$ cat src/rtl/sram_arbiter.sv
// Two-requester arbiter sharing one single-port synchronous SRAM; all outputs registered.
// Define SRAM_ARB_RR_EN for round-robin on simultaneous requests (default: M0 fixed priority).
module sram_arbiter #(
    parameter int ADDR_W = 21,
    parameter int DATA_W = 8
) (
    input  logic              HCLK,
    input  logic              HRESET,
    input  logic [ADDR_W-1:0] m0_HADDR,
    input  logic              m0_HWRITE,
    input  logic [1:0]        m0_HTRANS,
    input  logic [DATA_W-1:0] m0_HWDATA,
    output logic [DATA_W-1:0] m0_HRDATA,
    output logic              m0_HREADY,
    input  logic [ADDR_W-1:0] m1_HADDR,
    input  logic              m1_HWRITE,
    input  logic [1:0]        m1_HTRANS,
    input  logic [DATA_W-1:0] m1_HWDATA,
    output logic [DATA_W-1:0] m1_HRDATA,
    output logic              m1_HREADY,
    output logic              sram_ce,
    output logic              sram_we,
    output logic [ADDR_W-1:0] sram_addr,
    output logic [DATA_W-1:0] sram_wdata,
    input  logic [DATA_W-1:0] sram_rdata,
    output logic [1:0]        gnt
);

    typedef enum logic [1:0] {IDLE, ACCESS, RDATA, RESP} state_t;

    state_t            state, state_nxt;
    logic              ce_nxt, we_nxt, rdy0_nxt, rdy1_nxt;
    logic [ADDR_W-1:0] addr_nxt;
    logic [DATA_W-1:0] wdata_nxt, rd0_nxt, rd1_nxt;
    logic [1:0]        gnt_nxt, last_gnt, last_gnt_nxt, winner;
    logic              req0, req1;
    logic              unused_trans_lsb;

    // Only HTRANS[1] distinguishes NONSEQ/SEQ from IDLE/BUSY.
    assign req0             = m0_HTRANS[1];
    assign req1             = m1_HTRANS[1];
    assign unused_trans_lsb = m0_HTRANS[0] ^ m1_HTRANS[0];

    always_comb begin
        winner = '0;
        if (req0 && req1) begin
`ifdef SRAM_ARB_RR_EN
            winner = (last_gnt == 2'b01) ? 2'b10 : 2'b01;
`else
            winner = 2'b01;
`endif
        end else if (req0) begin
            winner = 2'b01;
        end else if (req1) begin
            winner = 2'b10;
        end
    end

    always_comb begin
        state_nxt    = state;
        ce_nxt       = sram_ce;
        we_nxt       = sram_we;
        addr_nxt     = sram_addr;
        wdata_nxt    = sram_wdata;
        gnt_nxt      = gnt;
        last_gnt_nxt = last_gnt;
        rdy0_nxt     = 1'b0;
        rdy1_nxt     = 1'b0;
        rd0_nxt      = m0_HRDATA;
        rd1_nxt      = m1_HRDATA;
        case (state)
            IDLE: begin
                ce_nxt  = 1'b0;
                gnt_nxt = '0;
                if (winner != 2'b00) begin
                    ce_nxt       = 1'b1;
                    gnt_nxt      = winner;
                    last_gnt_nxt = winner;
                    state_nxt    = ACCESS;
                    if (winner[0]) begin
                        we_nxt    = m0_HWRITE;
                        addr_nxt  = m0_HADDR;
                        wdata_nxt = m0_HWDATA;
                    end else begin
                        we_nxt    = m1_HWRITE;
                        addr_nxt  = m1_HADDR;
                        wdata_nxt = m1_HWDATA;
                    end
                end
            end
            ACCESS: begin
                ce_nxt = 1'b0;
                if (sram_we) begin
                    rdy0_nxt  = gnt[0];
                    rdy1_nxt  = gnt[1];
                    state_nxt = RESP;
                end else begin
                    state_nxt = RDATA;
                end
            end
            RDATA: begin
                if (gnt[0]) begin
                    rd0_nxt  = sram_rdata;
                    rdy0_nxt = 1'b1;
                end
                if (gnt[1]) begin
                    rd1_nxt  = sram_rdata;
                    rdy1_nxt = 1'b1;
                end
                state_nxt = RESP;
            end
            RESP: begin
                gnt_nxt   = '0;
                state_nxt = IDLE;
            end
            default: state_nxt = IDLE;
        endcase
    end

    always_ff @(posedge HCLK or posedge HRESET) begin
        if (HRESET) begin
            state      <= IDLE;
            sram_ce    <= 1'b0;
            sram_we    <= 1'b0;
            sram_addr  <= '0;
            sram_wdata <= '0;
            gnt        <= '0;
            last_gnt   <= 2'b10;
            m0_HREADY  <= 1'b0;
            m1_HREADY  <= 1'b0;
            m0_HRDATA  <= '0;
            m1_HRDATA  <= '0;
        end else begin
            state      <= state_nxt;
            sram_ce    <= ce_nxt;
            sram_we    <= we_nxt;
            sram_addr  <= addr_nxt;
            sram_wdata <= wdata_nxt;
            gnt        <= gnt_nxt;
            last_gnt   <= last_gnt_nxt;
            m0_HREADY  <= rdy0_nxt;
            m1_HREADY  <= rdy1_nxt;
            m0_HRDATA  <= rd0_nxt;
            m1_HRDATA  <= rd1_nxt;
        end
    end

endmodule

$ cat config.mk
export PLATFORM = ihp-sg13g2
export DESIGN_NAME = sram_arbiter
export DESIGN_NICKNAME = d
export VERILOG_FILES = /design/src/rtl/sram_arbiter.sv
export SDC_FILE = /design/constraint.sdc
export NUM_CORES = 1
export LEC_CHECK = 0
export ABC_AREA = 1
export BUFFER_PORTS_ARGS = -buffer_cell sg13g2_buf_2
export CORE_MARGIN = 35
export CORE_UTILIZATION = 53
export DETAILED_ROUTE_END_ITERATION = 10
export GPL_ROUTABILITY_DRIVEN = 0
export GPL_TIMING_DRIVEN = 0
export MAX_ROUTING_LAYER = Metal4
export PLACE_DENSITY_LB_ADDON = 0.12
export SYNTH_ARGS = -nofsm -noshare
export SYNTH_HDL_FRONTEND = slang
export SYNTH_SLANG_ARGS = --single-unit
$ cat constraint.sdc
create_clock -name HCLK -period 2.3 [get_ports HCLK]
set_input_delay 0.46 -clock HCLK [delete_from_list [all_inputs] [get_ports HCLK]]
set_output_delay 0.46 -clock HCLK [all_outputs]
set_load 0.005 [all_outputs]
# [Word-level counts from Yosys, hierarchy flattened]
# Cells that the tools add are included.
[classes] eq_ne=4 mux=19 n_reduce_logical=8
[op_table] cell="21-bit 2-to-1 mux" count=1
[op_table] cell="2-bit 2-to-1 mux" count=5
[op_table] cell="8-bit 2-to-1 mux" count=1
[op_table] cell="2-bit one-hot mux with 4 select lines" count=1
[op_table] cell="1-bit 2-to-1 mux" count=7
[op_table] cell="1-bit one-hot mux with 2 select lines" count=3
[op_table] cell="2-bit AND reduction" count=3
[op_table] cell="2-bit nonzero test" count=3
[op_table] cell="2-bit equality test, second input constant" count=2
[op_table] cell="2-bit one-hot mux with 2 select lines" count=1
[op_table] cell="2-bit by 1-bit equality test with 1-bit output, second input constant" count=1
[op_table] cell="2-bit logical NOT" count=1
[op_table] cell="2-bit inequality test, second input constant" count=1
[op_table] cell="1-bit logical AND" count=1
[word_totals] reg_bits=53 out_inout_bits=51

# [Longest topological paths before layout]
# Gate-level depths: netlist of run 1.
[logic_depth] word_depth=6 ltp_mapped=7 ltp_nobuf=5

# [Worst setup path before layout of run 1]
# OpenSTA, ideal clock, no wires.
[synth_path] kind="in2reg" from="in m0_HTRANS[1]" to="reg sram_we" setup_ns=0.115 arrival_time_ns=0.880 required_time_ns=2.185 path_slack_ns=1.305 path_stages=6 path_buffers=2 path_cell_list="buf_8 -> nor2_2 -> nor2_2 -> buf_8 -> nand2_1 -> nand2_2"
[synth_between] elab_chain_len=4 word_cells_on_any_way=6
[synth_lines] element="start: declaration" line_no="11" text="input logic [1:0] m0_HTRANS,"
[synth_lines] element="2-bit 2-to-1 mux / 1-bit logical AND (equally long branches)" line_no="52, 46"
[synth_lines] element="2-bit 2-to-1 mux (*)" line_no="46" text="if (req0 && req1) begin"
[synth_lines] element="2-bit nonzero test" line_no="75" text="if (winner != 2'b00) begin"
[synth_lines] element="2-bit AND reduction (no line)"
[synth_lines] element="end signal: assignment" line_no="136" text="sram_we <= we_nxt;"
[synth_lines] element="end: declaration" line_no="22" text="output logic sram_we,"
# Mark *: on every way between the ends. The rest lies on a longest branch, timed or not.
# A chain may end at the register's enable or synchronous reset.

==> metrics, run 1 <==
worst skew pair latency 0.23 ns; CP Launch Type input pin; iteration-0 DRC count of the detailed router around 110; ys flop type dfrbpq_1; top-count cell post-synth nand2_1; clk slew on worst S/H paths about 0.050 ns; Clock Skews approximately 0.0042 ns; Synth Cell Area 5000 um^2; via/cell ratio 5.04; delay-heaviest family, CP buffers and inverters; worst vdd ir around 0.0083 V; antenna violations before repair 0; Mapped Cells roughly 330; min cycle time layout roughly 1.2 ns; most common library cells after synthesis 168 x nand2_1, 70 x nand2_2, 53 x dfrbpq_1; status finished, final reports clean; residual DRC count 0; Setup TNS Final 0 ns; Well Taps 0; Post-CTS Resized 0; Post-Syn Area per Cell 15.4 um^2; LEAKAGE between 150 and 200 nW; CP max stage delay between 0.2 and 0.3 ns; CTS sink count 53; largest net degree at the start of global routing 9; share of layout cells above drive strength 1 0.460; Max-Cap Viols 0; Pwr Density 545 nW/um^2; Hold Path Class flip-flop to flip-flop; Yosys reg bits 53; # IOs 125; CTS tree built; Routed WL 13100 um; Slew @ Worst Pin around 0.26 ns; Synth top area share 0.520; GR Overflow Total 0; worst path required time around 2.4 ns; I/O Buffers 121; DP Wirelength around 11000 um; GR Util All Layers 0.0874; Buf+Inv Stages, Crit Path 5; global-route wire length before repair around 19000 um; register area share after synthesis 0.520; Die X between 150 and 200 um; Core ar. about 9000 um^2; hold_ws about 0.30 ns; fmax 0.805 GHz; Clock Tree Buf Depth 2; Starting Density 0.568; Final #Nets ~550; crit end category async pin; Setup Buffers After CTS 0; Rows 24; Yosys cell types 16; crit path cell chain buf_2, inv_1, buf_1, buf_1, buf_1; Fin. Hold Viols 0; critical path arrival 1.29 ns; Die Y about 170 um; post-synth top area cell dfrbpq_1; vias in the first global route between 2000 and 3000; final period utilization 0.540; number of CTS-inserted buffers 9; syn nets 399; max-slew violations 0; synth top area cells dfrbpq_1 52%, nand2_1 24%, nand2_2 15%; # H-tree levels 3; # setup viols final 0; normalized max-slew margin 0.898; WL/cell between 20 and 30 um; Crit-path slowest cell buf_1; max-fanout violation count 0; Pre-antenna DRT Iters 4; number of inserted diodes 0; RSZ-0062 raised after global routing false; Fillers 447; Multi-input gate area 2120 um^2; root buf cell buf_4; Die ar. roughly 28000 um^2; Sequential Area 2600 um^2; Yosys Warn Count 1; total number of vias roughly 2400; Max FO, Critical Path 8; CP dominant cell by count buf_1; hold-fix buffers at CTS 0; critical path class input pin to async pin; P&R area growth vs syn 27.8%; DRT antenna net count 0
==> routing by layer <==
layer   share of wire  track usage  wire length, um  vias up
Metal4         0.0076            0              100        0
Metal2           0.53        0.155             6950     1064
Metal3           0.46        0.103             6020       18
Metal1              -            -                -     1329
Metal5              0            -                0        -
==> cell type report <==
cell class | count | area share
Clock inverter | 3 | 0.00256
Clock buffer | 9 | 0.0205
Inverter | 8 | 0.00909
Timing Repair Buffer | 141 | 0.195
Sequential cell | 53 | 0.407
Buffer | 13 | 0.0344
Multi-Input combinational cell | 251 | 0.332
==> report_power, final <==
part           internal, mW  switching, mW
combinational         0.560          0.564
clock                 0.148          0.198
sequential             1.84          0.167
==> sequential cells by signal, indices dropped and copies added (netlist names) <==
name and count:
sram_we 1, sram_wdata 8, m0_HREADY 1, m1_HREADY 1, sram_ce 1, state 2, sram_addr 21, m1_HRDATA 8
m0_HRDATA 8, gnt 2
==> cell families (layout without fill, tap and decap cells) <==
kind of cell / Yosys count / count (layout) / share of synthesized area
buffers and inverters: 21 / 174 / 0.0556
XOR/XNOR: 1 / 1 / 0.00290
AO/OA/AOI/OAI: 3 / 3 / 0.00545
flip-flops: 53 / 53 / 0.520
AND/OR/NAND/NOR: 247 / 247 / 0.416
==> cell usage in the layout, fill, tap and decap left out, drive strengths merged <==
master    n
nor2      4
nor3      4
buf     163
xor2      1
inv      11
dfrbpq   53
a21oi     2
nand2   238
nand3     1
o21ai     1
==> tightest hold or removal path: cells and delay by family, from the launching register on <==
family	cells	cell delay (ns)
DFF	1	0.18
and+or+nand+nor	2	0.08
==> metrics by stage <==
stage	total power, mW	std cells	instance area, um^2	utilization	setup WS (ns)
2_1_floorplan	2.61	325	5000	-	0.704
3_3_place_gp	3.12	446	6090	0.693	0.298
3_5_place_dp	3.19	466	6240	0.709	0.802
4_1_cts	3.53	478	6390	0.726	1.04
5_1_grt	3.70	478	6390	0.726	0.998
6_report	3.48	478	6390	0.726	1.06
==> path summary, 6_finish.rpt <==
kind,startpoint,endpoint,slack (ns),cells after the start
worst max register to register,state[0]$_DFFE_PP0P_,sram_wdata[3]$_DFFE_PP0P_,1.19,7
max in group HCLK,state[0]$_DFFE_PP0P_,sram_wdata[3]$_DFFE_PP0P_,1.19,7
worst max-delay path,HRESET,m0_HRDATA[1]$_DFFE_PP0P_,1.06,5
min in group asynchronous,HRESET,sram_we$_DFFE_PP0P_,0.63,3
worst min-delay path,m0_HRDATA[3]$_DFFE_PP0P_,m0_HRDATA[3]$_DFFE_PP0P_,0.30,2
worst min register to register,m0_HRDATA[3]$_DFFE_PP0P_,m0_HRDATA[3]$_DFFE_PP0P_,0.30,2
Power figures use the tool's default switching activity.
==> run 2: changes to the inputs <==
--- a/config.mk
+++ b/config.mk
@@ -8,7 +8,7 @@
 export ABC_AREA = 1
 export BUFFER_PORTS_ARGS = -buffer_cell sg13g2_buf_2
 export CORE_MARGIN = 35
-export CORE_UTILIZATION = 53
+export CORE_UTILIZATION = 50
 export DETAILED_ROUTE_END_ITERATION = 10
 export GPL_ROUTABILITY_DRIVEN = 0
 export GPL_TIMING_DRIVEN = 0
==> constraint.sdc (replaced) <==
create_clock -name HCLK -period 1.3 [get_ports HCLK]
set_input_delay 0.26 -clock HCLK [delete_from_list [all_inputs] [get_ports HCLK]]
set_output_delay 0.26 -clock HCLK [all_outputs]
set_load 0.005 [all_outputs]
==> run 2 against run 1 <==
Net effect: clock power is 75% higher; wire length shrank 0.45%; global-route usage shrank 0.35 points; clock skew shrank 0.00053 ns; power up 76%; cell area is 0.14% higher; critical path depth rose by 1.
==> metrics, run 2 (synthesis gave the netlist of run 1 again) <==
Well Taps 0; I/O Buffers approximately 120; worst vdd ir 0.0149 V; P&R area growth vs syn 28.0%; worst path required time approximately 1.4 ns; final period utilization 0.848; residual DRC count 0; root buf cell buf_4; fmax between 0.9 and 1 GHz; Fillers approximately 490; Worst setup startpoint state[0]$_DFFE_PP0P_; RSZ-0062 raised after global routing false; Clock Tree Buf Depth 2; commonest non-fill, non-tap cell in the layout nand2_1; critical path class flip-flop to flip-flop; CP endpoint sram_addr[0]$_DFFE_PP0P_; Rows 25; Starting Density 0.530; Die ar. ~29000 um^2; Hold Path Depth 3; Die X ~170 um; antenna violations before repair 0; Pwr Density ~960 nW/um^2; reg-to-reg endpoint sram_addr[0]$_DFFE_PP0P_; R2R Path Start state[0]$_DFFE_PP0P_; Setup Buffers After CTS 0; # H-tree levels 3; Clock Skews between 0.003 and 0.004 ns; iteration-0 DRC count of the detailed router 90; max reg flops 21; share of layout cells above drive strength 1 0.461; Fin. Hold Viols 0; max-fanout violation count 0; Die Y roughly 170 um; # setup viols final 0; hold-fix buffers at CTS 0; normalized max-slew margin 0.895; clk slew on worst S/H paths about 0.050 ns; R2R Setup Slk ~0.20 ns; crit end category flip-flop; Pre-antenna DRT Iters 4; number of inserted diodes 0; min cycle time layout roughly 1.1 ns; DP Wirelength between 10000 and 15000 um; hold_ws approximately 0.20 ns; Max FO, Critical Path 8; DP Area roughly 6200 um^2; # IOs roughly 130; status finished, final reports clean; total number of vias between 2000 and 2500; LEAKAGE approximately 230 nW; CTS tree built; Biggest register sram_addr; most frequent cells in the layout 168 x nand2_1, 127 x buf_2, 70 x nand2_2; Final #Nets 552; Core ar. about 9400 um^2; Hold Path Class input pin to flip-flop; worst skew pair latency ~0.23 ns; GR Overflow Total 0; DRT antenna net count 0; global-route wire length before repair about 19000 um; FF-to-FF path depth 6; CP Launch Type flip-flop; CTS sink count between 50 and 60; vias in the first global route 2533; WL/cell 27.2 um; Max-Cap Viols 0; critical path arrival ~1.2 ns; design area approximately 6400 um^2; via/cell ratio between 5 and 6; Setup TNS Final 0 ns; largest net degree at the start of global routing 9; Routed WL approximately 13000 um; Post-CTS Resized 0; number of CTS-inserted buffers 9; GR Util All Layers 0.0839; Slew @ Worst Pin between 0.2 and 0.3 ns; Total Power 6.13 mW; max-slew violations 0
run 2: changes by cell type in the layout (fill, tap and decap cells not counted):
| cell | before | now |
|---|---|---|
| buf_1 | 20 | 21 |
| inv_1 | 9 | 8 |
| inv_2 | 1 | 2 |
run 2: worst max-delay path: stages (launching register included):
cell and delay [ns]:
dfrbpq_1 0.25, nor2_2 0.16, nand2_2 0.15, buf_8 0.11, buf_1 0.20, nand2_2 0.06
nand2_2 0.05
run 2: how the worst min path moves through the flow:
stage	startpoint	to
after global placement	sram_ce$_DFFE_PP0P_	sram_ce$_DFFE_PP0P_
after detailed placement	m0_HRDATA[4]$_DFFE_PP0P_	m0_HRDATA[4]$_DFFE_PP0P_
after floorplan	sram_ce$_DFFE_PP0P_	sram_ce$_DFFE_PP0P_
after CTS	sram_rdata[7]	m0_HRDATA[7]$_DFFE_PP0P_
after global routing	sram_rdata[7]	m0_HRDATA[7]$_DFFE_PP0P_
final	sram_rdata[7]	m0_HRDATA[7]$_DFFE_PP0P_
run 2: per-stage QoR:
step / worst slack [ns] / util / instances
floorplan: 0.377 / - / 325
global placement: 0.130 / 0.646 / 446
detailed placement: 0.0558 / 0.662 / 467
CTS: 0.191 / 0.678 / 479
global route: 0.0912 / 0.678 / 479
finish: 0.197 / 0.678 / 479
run 2: area by class of cell:
class | count | area [um^2] | share of cell area
Sequential cell | 53 | 2600 | 0.406
Clock buffer | 9 | 131 | 0.0204
Multi-Input combinational cell | 251 | 2120 | 0.332
Inverter | 8 | 59.9 | 0.00936
Timing Repair Buffer | 142 | 1250 | 0.195
Clock inverter | 3 | 16.3 | 0.00255
Buffer | 13 | 220 | 0.0343
run 2: power breakdown:
part | internal, mW | switching (mW)
registers | 3.26 | 0.297
logic | 0.992 | 0.983
clock network | 0.262 | 0.344
run 2: routing by layer:
layer	vias up	wire length, um	global-route usage
Metal1	1330	-	-
Metal2	1103	7140	0.152
Metal5	-	0	-
Metal3	24	5790	0.0961
Metal4	0	80	0
